### src/rtl/rr_arb_mux.sv
`default_nettype none
// ============================================================================
// Module      : rr_arb_mux
// Description : N-channel, W-bit registered arbitrating mux. Each cycle one
//               requesting channel is chosen, either round-robin starting at
//               a rotating pointer or fixed priority (lowest index wins).
//               The chosen word and its channel index are captured in a
//               single output register with a valid/ready handshake.
// Revision    : 1.0 - initial release
// ============================================================================
module rr_arb_mux #(
  parameter int N  = 4,   // number of input channels (>= 2, any value)
  parameter int W  = 16,  // data width per channel
  parameter int SW = 2    // channel index width, 2**SW >= N
) (
  input  logic           clk,
  input  logic           rst_n,
  input  logic           mode,       // 0 = round-robin, 1 = fixed priority
  input  logic [N-1:0]   in_valid,
  input  logic [N*W-1:0] in_data,
  output logic [N-1:0]   in_ready,
  output logic           out_valid,
  output logic [W-1:0]   out_data,
  output logic [SW-1:0]  out_sel,
  input  logic           out_ready
);

  // Index of the highest channel; the pointer wraps back to zero after it.
  localparam logic [SW-1:0] c_LAST_IDX = SW'(N - 1);

  // --------------------------------------------------------------------------
  // State
  // --------------------------------------------------------------------------
  logic          r_out_valid;
  logic [W-1:0]  r_out_data;
  logic [SW-1:0] r_out_sel;
  logic [SW-1:0] r_ptr;        // first channel examined by the round-robin scan

  // --------------------------------------------------------------------------
  // Combinational arbitration
  // --------------------------------------------------------------------------
  logic [W-1:0]  w_chan_data [N];
  logic [N-1:0]  w_upper_mask;   // channels at or above the pointer
  logic [N-1:0]  w_upper_req;
  logic [SW-1:0] w_rr_grant;
  logic [SW-1:0] w_fp_grant;
  logic [SW-1:0] w_grant;
  logic          w_gvalid;
  logic          w_load;         // output slot empty or draining this cycle
  logic          w_take;         // a word is captured at the next edge
  logic [SW-1:0] w_next_ptr;
  logic [W-1:0]  w_sel_data;

  // Lowest set bit of a request vector; zero when nothing is set, which is
  // harmless because every consumer of the result is qualified by gvalid.
  function automatic logic [SW-1:0] f_lowest(input logic [N-1:0] req);
    logic [SW-1:0] idx;
    idx = '0;
    for (int i = N - 1; i >= 0; i--) begin
      if (req[i]) begin
        idx = SW'(i);
      end
    end
    return idx;
  endfunction

  // Split the flat data bus into per-channel words.
  for (genvar gi = 0; gi < N; gi++) begin : g_unpack
    assign w_chan_data[gi] = in_data[gi*W +: W];
  end

  // Mark channels whose index is at or beyond the pointer for the cyclic scan.
  always_comb begin
    w_upper_mask = '0;
    for (int i = 0; i < N; i++) begin
      w_upper_mask[i] = (SW'(i) >= r_ptr);
    end
  end

  // The cyclic scan ptr..N-1,0..ptr-1 is the lowest requester at/above the
  // pointer if one exists, otherwise the lowest requester overall. This holds
  // for any N, so no power-of-two rotation is needed.
  assign w_upper_req = in_valid & w_upper_mask;
  assign w_rr_grant  = (|w_upper_req) ? f_lowest(w_upper_req) : f_lowest(in_valid);
  assign w_fp_grant  = f_lowest(in_valid);
  assign w_grant     = mode ? w_fp_grant : w_rr_grant;
  assign w_gvalid    = |in_valid;

  assign w_load      = !r_out_valid || out_ready;
  assign w_take      = w_load && w_gvalid;

  // Pointer moves one past the winner, wrapping explicitly at N-1 so that a
  // non-power-of-two channel count never produces an out-of-range index.
  assign w_next_ptr  = (w_grant == c_LAST_IDX) ? '0 : w_grant + 1'b1;

  // Only the granted channel's word is routed; other channels' data is never
  // looked at, so unknown values there cannot reach the output register.
  assign w_sel_data  = w_chan_data[w_grant];

  // One-hot accept to the granted channel, forced low while in reset.
  for (genvar gi = 0; gi < N; gi++) begin : g_ready
    assign in_ready[gi] = rst_n && w_take && (w_grant == SW'(gi));
  end

  // --------------------------------------------------------------------------
  // Sequential logic
  // --------------------------------------------------------------------------

  // Output register: capture on load with a request, empty on load without
  // one (data/index kept), hold everything under backpressure.
  always_ff @(posedge clk) begin
    if (!rst_n) begin
      r_out_valid <= 1'b0;
      r_out_data  <= '0;
      r_out_sel   <= '0;
    end else if (w_load) begin
      if (w_gvalid) begin
        r_out_valid <= 1'b1;
        r_out_data  <= w_sel_data;
        r_out_sel   <= w_grant;
      end else begin
        r_out_valid <= 1'b0;
      end
    end
  end

  // Round-robin pointer advances only on round-robin grants; fixed-priority
  // periods leave it untouched so rotation resumes where it stopped.
  always_ff @(posedge clk) begin
    if (!rst_n) begin
      r_ptr <= '0;
    end else if (w_take && !mode) begin
      r_ptr <= w_next_ptr;
    end
  end

  assign out_valid = r_out_valid;
  assign out_data  = r_out_data;
  assign out_sel   = r_out_sel;

endmodule
`default_nettype wire
### config.mk
export PLATFORM = ihp-sg13g2
export DESIGN_NAME = rr_arb_mux
export DESIGN_NICKNAME = d
export VERILOG_FILES = /design/src/rtl/rr_arb_mux.sv
export SDC_FILE = /design/constraint.sdc
export NUM_CORES = 1
export LEC_CHECK = 0
export BUFFER_PORTS_ARGS = -buffer_cell sg13g2_buf_2
export CAP_MARGIN = 20
export CORE_MARGIN = 20
export CORE_UTILIZATION = 40
export DETAILED_ROUTE_END_ITERATION = 8
export HOLD_SLACK_MARGIN = 0.05
export PLACE_DENSITY = 0.74
export SLEW_MARGIN = 20
export SYNTH_ARGS = -nofsm -noshare
export SYNTH_HDL_FRONTEND = slang
export SYNTH_SLANG_ARGS = --single-unit
### constraint.sdc
create_clock -name clk -period 2 [get_ports clk]
set_input_delay 0.4 -clock clk [delete_from_list [all_inputs] [get_ports clk]]
set_output_delay 0.4 -clock clk [all_outputs]
set_load 0.03 [all_outputs]
==> results of run 1 <==
==> registers in the layout, summed over array words and instances (netlist names) <==
register / count
out_sel: 2
out_valid: 1
r_ptr: 2
out_data: 16
==> power groups by stage <==
| stage | Combinational (uW) | Clock [uW] | Sequential (uW) |
|---|---|---|---|
| finish | 274 | 191 | 637 |
| global route | 297 | 212 | 640 |
| CTS | 273 | 197 | 637 |
| detailed placement | 272 | 0 | 644 |
| global placement | 271 | 0 | 643 |
| floorplan | 131 | 0 | 679 |
==> cell usage in the layout (no fill, tap or decap), types with 2 or more instances in the layout <==
cell type  synthesis  final
dfrbpq_1          21     21
buf_1              3     16
a22oi_1           17     17
nand3_1            2      2
nor2_1             8      8
a21o_1             2      2
nor2b_1            6      6
nand2b_1           3      3
tiehi              1     21
a221oi_1          17     17
inv_1              5      8
a21oi_2            2      2
nand2_1            4      4
a21oi_1           25     25
buf_2              1     94
o21ai_1           23     23
buf_4              5      5
nor2b_2            2      2
==> cell type report <==
class,count,area [sq um]
flip-flops and latches,21,1030
inverters,5,27.2
repair buffers,110,969
clock buffers,5,72.6
multi-input cells,116,1190
clock inverters,3,16.3
fillers,314,2100
tie cells,21,152
==> cell families (layout without fill, tap and decap cells) <==
family	Yosys count	count (layout)	synth area share
AOI/OAI and AO/OA	86	86	0.381
buffers and inverters	17	123	0.0796
DFF	21	21	0.426
other	1	21	0.00300
and+or+nand+nor	30	30	0.110
==> worst min-delay path by stage <==
stage | slack [ns] | to | cells past startpoint
after floorplan | 0.32 | r_ptr[0] | 2
after global placement | 0.30 | out_sel[0] | 2
after detailed placement | 0.30 | out_sel[0] | 2
after CTS | 0.31 | out_sel[0] | 2
after global routing | 0.33 | out_sel[1] | 2
final | 0.31 | out_sel[0] | 2
==> tightest hold or removal path, delay by kind of cell, from the launching register on <==
family,cells,cell delay (ns)
AO/OA/AOI/OAI,1,0.07
flip-flops,1,0.18
AND/OR/NAND/NOR,1,0.03
==> routing by layer <==
layer   share of wire  global-route usage  vias up
Metal5              0                   0        -
Metal4          0.024                   0        0
Metal3           0.47               0.120       38
Metal2           0.51               0.166      683
Metal1              -                   -      841
==> through the flow <==
stage	cells	setup WS, ns	instance area [sq um]	hold WS [ns]
detailed placement	273	0.260	3370	0.299
finish	281	0.224	3450	0.313
floorplan	175	0.294	2560	0.323
global placement	273	0.308	3370	0.296
global route	281	0.117	3450	0.329
CTS	281	0.253	3450	0.313
==> impl_metrics.json, run 1 <==
{
  "run_status": "finished clean",
  "die-area_sq_mm": 0.0139,
  "finalSetupTns_ns": 0,
  "synth_top_area_frac": 0.426,
  "wl_um": 7230,
  "die_y_um": 118,
  "layout-drive-gt1-share": 0.370,
  "yosys_warnings": 1,
  "wl_metal3_um": 3390,
  "metal2Wirelength_um": 3660,
  "setup_viol": 0,
  "hp-class": "reg2reg",
  "r2r_slack_ns": 0.56,
  "start_util": 0.435,
  "portBuffers": 94,
  "postSynthCellCount": 155,
  "cp.arrival_ns": 1.38,
  "grt_max_degree": 9,
  "crit_path_end": "in_ready[2]",
  "yosys-top-cells-area": "dfrbpq_1 43%, a221oi_1 10%, a21oi_1 9.4%, o21ai_1 8.6%, a22oi_1 7.6%",
  "postCtsSetupBuffers": 0,
  "critPathRequiredTime_ns": 1.60,
  "final-max-slew-violation-count": 0,
  "cts.sinks": 21,
  "h-tree-depth": 2,
  "crit_family": "simple AND/OR/NAND/NOR gates",
  "critical_path_depth": 7,
  "slowest_delay_ns": 0.29,
  "cts_resized": 0,
  "pin_count": 95,
  "clockPowerShare": 0.173,
  "critPathSlowestCell": "o21ai_1",
  "antenna_found_initial": 0,
  "total_power_uw": 1100,
  "cts_max_path_buffers": 2,
  "crit_chain": "buf_2 -> inv_1 -> nor2_1 -> o21ai_1 -> and3_1 -> nor2b_1 -> buf_2",
  "clock_skew_ns": 0.00295,
  "netlist_area_sq_mm": 0.00242,
  "sw_frac_of_total": 0.246,
  "max-slew-margin-rel": 0.869,
  "endpoint_kind": "primary output",
  "netlist-cell-type-count": 25,
  "dieWidth_um": 118,
  "rsz0062_at_grt": "false",
  "synth_ff_type": "dfrbpq_1",
  "r2r_end": "out_data[11]",
  "root_buffer": "buf_4",
  "switchingPower_uw": 271,
  "gp_congestion": 0.605,
  "hold_viol_final": 0,
  "synth_top_area_cell": "dfrbpq_1",
  "peakVddDrop_v": 0.00239,
  "hold_buffers": 0,
  "period_minus_slack_ns": 1.78,
  "drtIter0Drc": 58,
  "track_usage": 0.0702,
  "r2r_start": "r_ptr[1]",
  "syn_to_final_growth_pct": 42.9,
  "hpwlAfterDp_um": 6160,
  "crit_type": "in2out",
  "core_area_sq_mm": 0.00555,
  "vias": 1562,
  "rows": 19,
  "critPathMostFrequentCell": "buf_2",
  "fmax_mhz": 563,
  "grt_pass1_vias": 1637,
  "clk_pin_slew_ns": 0.04,
  "reg2regPathDepth": 7,
  "drc_errors": 0,
  "avgRoutedWirePerCell_um": 25.7,
  "power.internal_uw": 830,
  "crit_path_max_fanout": 6,
  "ant_nets": 0,
  "drv_cap": 0,
  "comb_power_share": 0.248,
  "hold_start": "out_sel[0]",
  "final_core_util": 0.622,
  "syn_area_per_cell_sq_um": 15.6,
  "synth_commonest_cells": "25 x a21oi_1, 23 x o21ai_1, 21 x dfrbpq_1",
  "drv_fanout": 0,
  "yosys_register_bits": 21,
  "ys_seq_area_frac": 0.426,
  "grt_overflow": 0,
  "drtPass1Iterations": 4,
  "vias_per_cell": 5.56,
  "timing.final.crit_share": 0.888,
  "startpoint_type": "input port",
  "n_antenna_cell": 0,
  "insertion_delay_ns": 0.19,
  "worstMarginPinSlew_ns": 0.328,
  "p_per_area_mw_per_mm2": 319,
  "taps": 0,
  "cts_tree": "built",
  "fin_nets": 352,
  "crit_buf_inv": 3,
  "p_leak_uw": 0.148,
  "power_frac_seq": 0.578,
  "startpoint": "in_valid[1]",
  "yosysMostFrequentCell": "a21oi_1",
  "numCtsBuffers": 5,
  "dr_wl_metal4_um": 177,
  "grt_pass1_wl_um": 10700
}
Power figures use the tool's default switching activity.
==> inputs of run 2 (changes only) <==
--- a/config.mk
+++ b/config.mk
@@ -10,8 +10,10 @@
 export CORE_MARGIN = 20
 export CORE_UTILIZATION = 40
 export DETAILED_ROUTE_END_ITERATION = 8
+export GPL_TIMING_DRIVEN = 0
 export HOLD_SLACK_MARGIN = 0.05
 export PLACE_DENSITY = 0.74
+export RECOVER_POWER = 50
 export SLEW_MARGIN = 20
 export SYNTH_ARGS = -nofsm -noshare
 export SYNTH_HDL_FRONTEND = slang
==> run 2 against run 1 <==
Against the previous run:
- die area did not move
- combinational power grew 18%
- non-clock buffer count is 18 higher
- clock-buffer cell count unchanged
- sequential power barely moved
- critical path depth increased by 4
- global-route usage grew 0.54 points
- critical path type unchanged
- critical endpoint is now in_ready[0]
- largest power group unchanged
==> impl_metrics.json, run 2 (synthesized netlist as in run 1, its figures left out) <==
{
  "drc_errors": 0,
  "cts_max_path_buffers": 2,
  "ant_nets": 0,
  "clock_skew_ns": 0.00277,
  "hpwlAfterDp_um": 6510,
  "start_util": 0.435,
  "grt_pass1_vias": 1686,
  "timing.final.crit_share": 0.972,
  "track_usage": 0.0756,
  "drtIter0Drc": 96,
  "n_antenna_cell": 0,
  "placed_area_sq_mm": 0.00349,
  "insertion_delay_ns": 0.19,
  "dieWidth_um": 118,
  "startpoint_type": "input port",
  "finalInstanceArea_sq_mm": 0.00372,
  "endpoint_kind": "primary output",
  "portBuffers": 93,
  "syn_to_final_growth_pct": 54.1,
  "layout_common_cells": "74 x buf_2, 42 x buf_1, 25 x a21oi_1",
  "cp.arrival_ns": 1.54,
  "metal2Wirelength_um": 4040,
  "final-max-slew-violation-count": 0,
  "fin_nets": 370,
  "layout-drive-gt1-share": 0.321,
  "p_leak_uw": 0.137,
  "cts_tree": "built",
  "worstMarginPinSlew_ns": 0.196,
  "grt_overflow": 0,
  "period_minus_slack_ns": 1.94,
  "grt_pass1_wl_um": 11400,
  "dp_cells": 279,
  "fillers": 301,
  "numCtsBuffers": 5,
  "peakVddDrop_v": 0.00245,
  "finalNonFillerCells": 299,
  "mostFrequentLayoutCell": "buf_2",
  "run_status": "finished clean",
  "whs_ns": 0.302,
  "pin_count": 95,
  "h-tree-depth": 2,
  "vias": 1662,
  "hold_viol_final": 0,
  "taps": 0,
  "avgRoutedWirePerCell_um": 26.2,
  "place_ws_ns": -0.301,
  "setup_viol": 0,
  "wl_um": 7830,
  "clk_pin_slew_ns": 0.04,
  "finalSetupTns_ns": 0,
  "cts.sinks": 21,
  "core_area_sq_mm": 0.00555,
  "p_per_area_mw_per_mm2": 309,
  "critPathRequiredTime_ns": 1.60,
  "largest_register_ffs": 16,
  "die_y_um": 118,
  "grt_max_degree": 9,
  "antenna_found_initial": 0,
  "drtPass1Iterations": 4,
  "hp-class": "reg2reg",
  "crit_path_max_fanout": 8,
  "fmax_mhz": 514,
  "die-area_sq_mm": 0.0139,
  "drv_fanout": 0,
  "drv_cap": 0,
  "highest_layer": "Metal4",
  "crit_type": "in2out",
  "rows": 19,
  "root_buffer": "buf_4",
  "vias_per_cell": 5.56,
  "gp_congestion": 0.598,
  "wl_metal3_um": 3640,
  "setup_slack_ns": 0.0558,
  "dr_wl_metal4_um": 144,
  "max-slew-margin-rel": 0.922
}
## run 2: changes by cell type in the layout (fill, tap and decap cells not counted), sizes merged
cell / previous run / this run
buf: 115 / 132
dlygate4sd2: 0 / 1
## run 2: routing by layer
layer   up-vias  global-route usage
Metal5        -                   0
Metal4        0                   0
Metal3       40               0.122
Metal2      744               0.188
Metal1      878                   -
## run 2: per-stage QoR
step | power, uW | util
2_1_floorplan | 810 | -
3_3_place_gp | 926 | 0.614
3_5_place_dp | 940 | 0.628
4_1_cts | 1140 | 0.660
5_1_grt | 1200 | 0.671
6_report | 1150 | 0.671
## run 2: cell type report
cell class,count,area (sq um),share of cell area
sequential,21,1030,0.276
clock buffer,5,72.6,0.0195
timing repair buffer,117,1080,0.291
inverter,5,27.2,0.00731
tie,21,152,0.0409
clock inverter,3,16.3,0.00438
buffer,11,152,0.0409
multi-input combinational,116,1190,0.320
## run 2: what timing repair did
item / in CTS / in global routing
setup buffers: 7 / 6
setup endpoints to repair: 4 / 4
pin swaps: 1 / 5
cloned: 0 / 0
gates resized for setup: 8 / 11
hold buffers: 0 / 0
## run 2: power by group
group          switching [uW]  internal (uW)
Clock                    94.6           96.5
Sequential               16.0            620
Combinational             175            148
## run 2: final timing paths
kind,endpoint,depth (start not counted),start,slack [ns]
worst max-delay path,in_ready[0],11,in_valid[0],0.06
worst min-delay path,out_sel[0],2,out_sel[0],0.30
worst max register to register,out_data[1],10,r_ptr[0],0.61
worst min register to register,out_sel[0],2,out_sel[0],0.30
## run 2: critical path, cell delays in order
cell and delay, ns:
buf_2 0.08, nor2b_2 0.13, a21oi_1 0.08, o21ai_1 0.09
buf_1 0.13, buf_1 0.07, nor2b_2 0.12, buf_8 0.09
buf_4 0.10, nor2b_1 0.10, buf_2 0.13
==> inputs of run 3 (changes only) <==
--- a/config.mk
+++ b/config.mk
@@ -5,7 +5,7 @@
 export SDC_FILE = /design/constraint.sdc
 export NUM_CORES = 1
 export LEC_CHECK = 0
-export BUFFER_PORTS_ARGS = -buffer_cell sg13g2_buf_2
+export BUFFER_PORTS_ARGS = -buffer_cell sg13g2_buf_4
 export CAP_MARGIN = 20
 export CORE_MARGIN = 20
 export CORE_UTILIZATION = 40
==> run 3 against run 2 <==
Against the previous run:
- utilization rose by 7.0 points
- clock-buffer cell count did not move
- non-clock buffer count fell by 4
- first-iteration DRC count rose by 6.3%
- critical endpoint unchanged
==> impl_metrics.json, run 3 (synthesized netlist as in run 1, its figures left out) <==
{
  "crit_path_max_fanout": 8,
  "pin_count": 95,
  "max-slew-margin-rel": 0.916,
  "antenna_found_initial": 0,
  "die_y_um": 118,
  "die-area_sq_mm": 0.0139,
  "peakVddDrop_v": 0.00395,
  "cts_tree": "built",
  "final_core_util": 0.741,
  "worstMarginPinSlew_ns": 0.210,
  "gp_congestion": 0.600,
  "avgRoutedWirePerCell_um": 28.8,
  "taps": 0,
  "layout_common_cells": "83 x buf_4, 34 x buf_1, 24 x a21oi_1",
  "start_util": 0.435,
  "clk_pin_slew_ns": 0.05,
  "grt_max_degree": 9,
  "final-max-slew-violation-count": 0,
  "wl_um": 8480,
  "startpoint_type": "input port",
  "drv_cap": 0,
  "grt_pass1_vias": 1714,
  "layout-drive-gt1-share": 0.349,
  "drc_errors": 0,
  "clockPowerShare": 0.166,
  "setup_viol": 0,
  "numCtsBuffers": 5,
  "largest_register_ffs": 16,
  "comb_power_share": 0.300,
  "endpoint_kind": "primary output",
  "power.internal_uw": 895,
  "dieWidth_um": 118,
  "p_leak_uw": 0.126,
  "fmax_mhz": 510,
  "grt_overflow": 0,
  "root_buffer": "buf_4",
  "sw_frac_of_total": 0.249,
  "n_antenna_cell": 0,
  "p_per_area_mw_per_mm2": 290,
  "run_status": "finished clean",
  "fillers": 268,
  "hp-class": "reg2reg",
  "multi_input_comb_area_sq_mm": 0.00120,
  "whs_ns": 0.309,
  "drv_fanout": 0,
  "vias": 1676,
  "drtPass1Iterations": 4,
  "period_minus_slack_ns": 1.96,
  "power_frac_seq": 0.534,
  "portBuffers": 93,
  "cts.sinks": 21,
  "hpwlAfterDp_um": 6990,
  "h-tree-depth": 2,
  "vias_per_cell": 5.68,
  "core_area_sq_mm": 0.00555,
  "syn_to_final_growth_pct": 70.1,
  "critPathRequiredTime_ns": 1.60,
  "fin_nets": 366,
  "switchingPower_uw": 297,
  "finalSetupTns_ns": 0,
  "ant_nets": 0,
  "clock_skew_ns": 0.00600,
  "hold_viol_final": 0,
  "drtIter0Drc": 102,
  "mostFrequentLayoutCell": "buf_4",
  "insertion_delay_ns": 0.19,
  "rows": 19,
  "grt_pass1_wl_um": 12300,
  "track_usage": 0.0821,
  "seq_area_sq_mm": 0.00103,
  "cp.arrival_ns": 1.56,
  "cts_max_path_buffers": 2,
  "crit_type": "in2out",
  "timing.final.crit_share": 0.981
}
[run 3: path summary, 6_finish.rpt]
| path | startpoint | endpoint | slack [ns] | cells past startpoint |
|---|---|---|---|---|
| worst max-delay path | in_valid[0] | in_ready[0] | 0.04 | 11 |
| worst min-delay path | out_sel[0] | out_sel[0] | 0.31 | 2 |
| worst max register to register | r_ptr[1] | out_data[14] | 0.59 | 9 |
| worst min register to register | out_sel[0] | out_sel[0] | 0.31 | 2 |
[run 3: critical path, stage by stage]
cell and delay (ns):
buf_4 0.08, nor2b_2 0.13, a21oi_2 0.07, o21ai_1 0.09
buf_1 0.11, buf_2 0.09, nor2b_2 0.14, buf_8 0.10
buf_4 0.11, nor2b_2 0.14, buf_8 0.11
[run 3: metrics by stage]
step / std cells / area [sq um] / setup WS, ns / total power (uW)
6_report: 295 / 4110 / 0.0376 / 1190
5_1_grt: 295 / 4110 / -0.0334 / 1240
4_1_cts: 292 / 4150 / -0.00459 / 1200
3_5_place_dp: 279 / 3990 / -0.307 / 994
3_3_place_gp: 268 / 3910 / 0.0912 / 979
2_1_floorplan: 175 / 2560 / 0.294 / 810
[run 3: area by class of cell]
type / instances / share of cell area
multi-input combinational: 116 / 0.293
clock buffer: 5 / 0.0177
tie: 21 / 0.0371
buffer: 12 / 0.0384
sequential: 21 / 0.250
clock inverter: 3 / 0.00397
inverter: 5 / 0.00662
timing repair buffer: 112 / 0.353
[run 3: metal layers]
metal	vias to the layer above	track usage	wire length, um
Metal3	35	0.132	3870
Metal2	765	0.206	4460
Metal5	-	0	0
Metal1	876	-	-
Metal4	0	0	162
[run 3: what timing repair did]
action | in CTS | in global routing
setup endpoints to repair | 4 | 4
pin swaps | 2 | 6
gates cloned | 0 | 0
gates resized for setup | 11 | 13
hold buffers | 0 | 0
setup buffers | 5 | 3
[run 3: power groups by stage]
stage	registers (uW)	clock network, uW	logic (uW)
2_1_floorplan	679	0	131
6_report	636	198	358
3_5_place_dp	645	0	349
4_1_cts	638	199	362
3_3_place_gp	643	0	336
5_1_grt	639	217	384
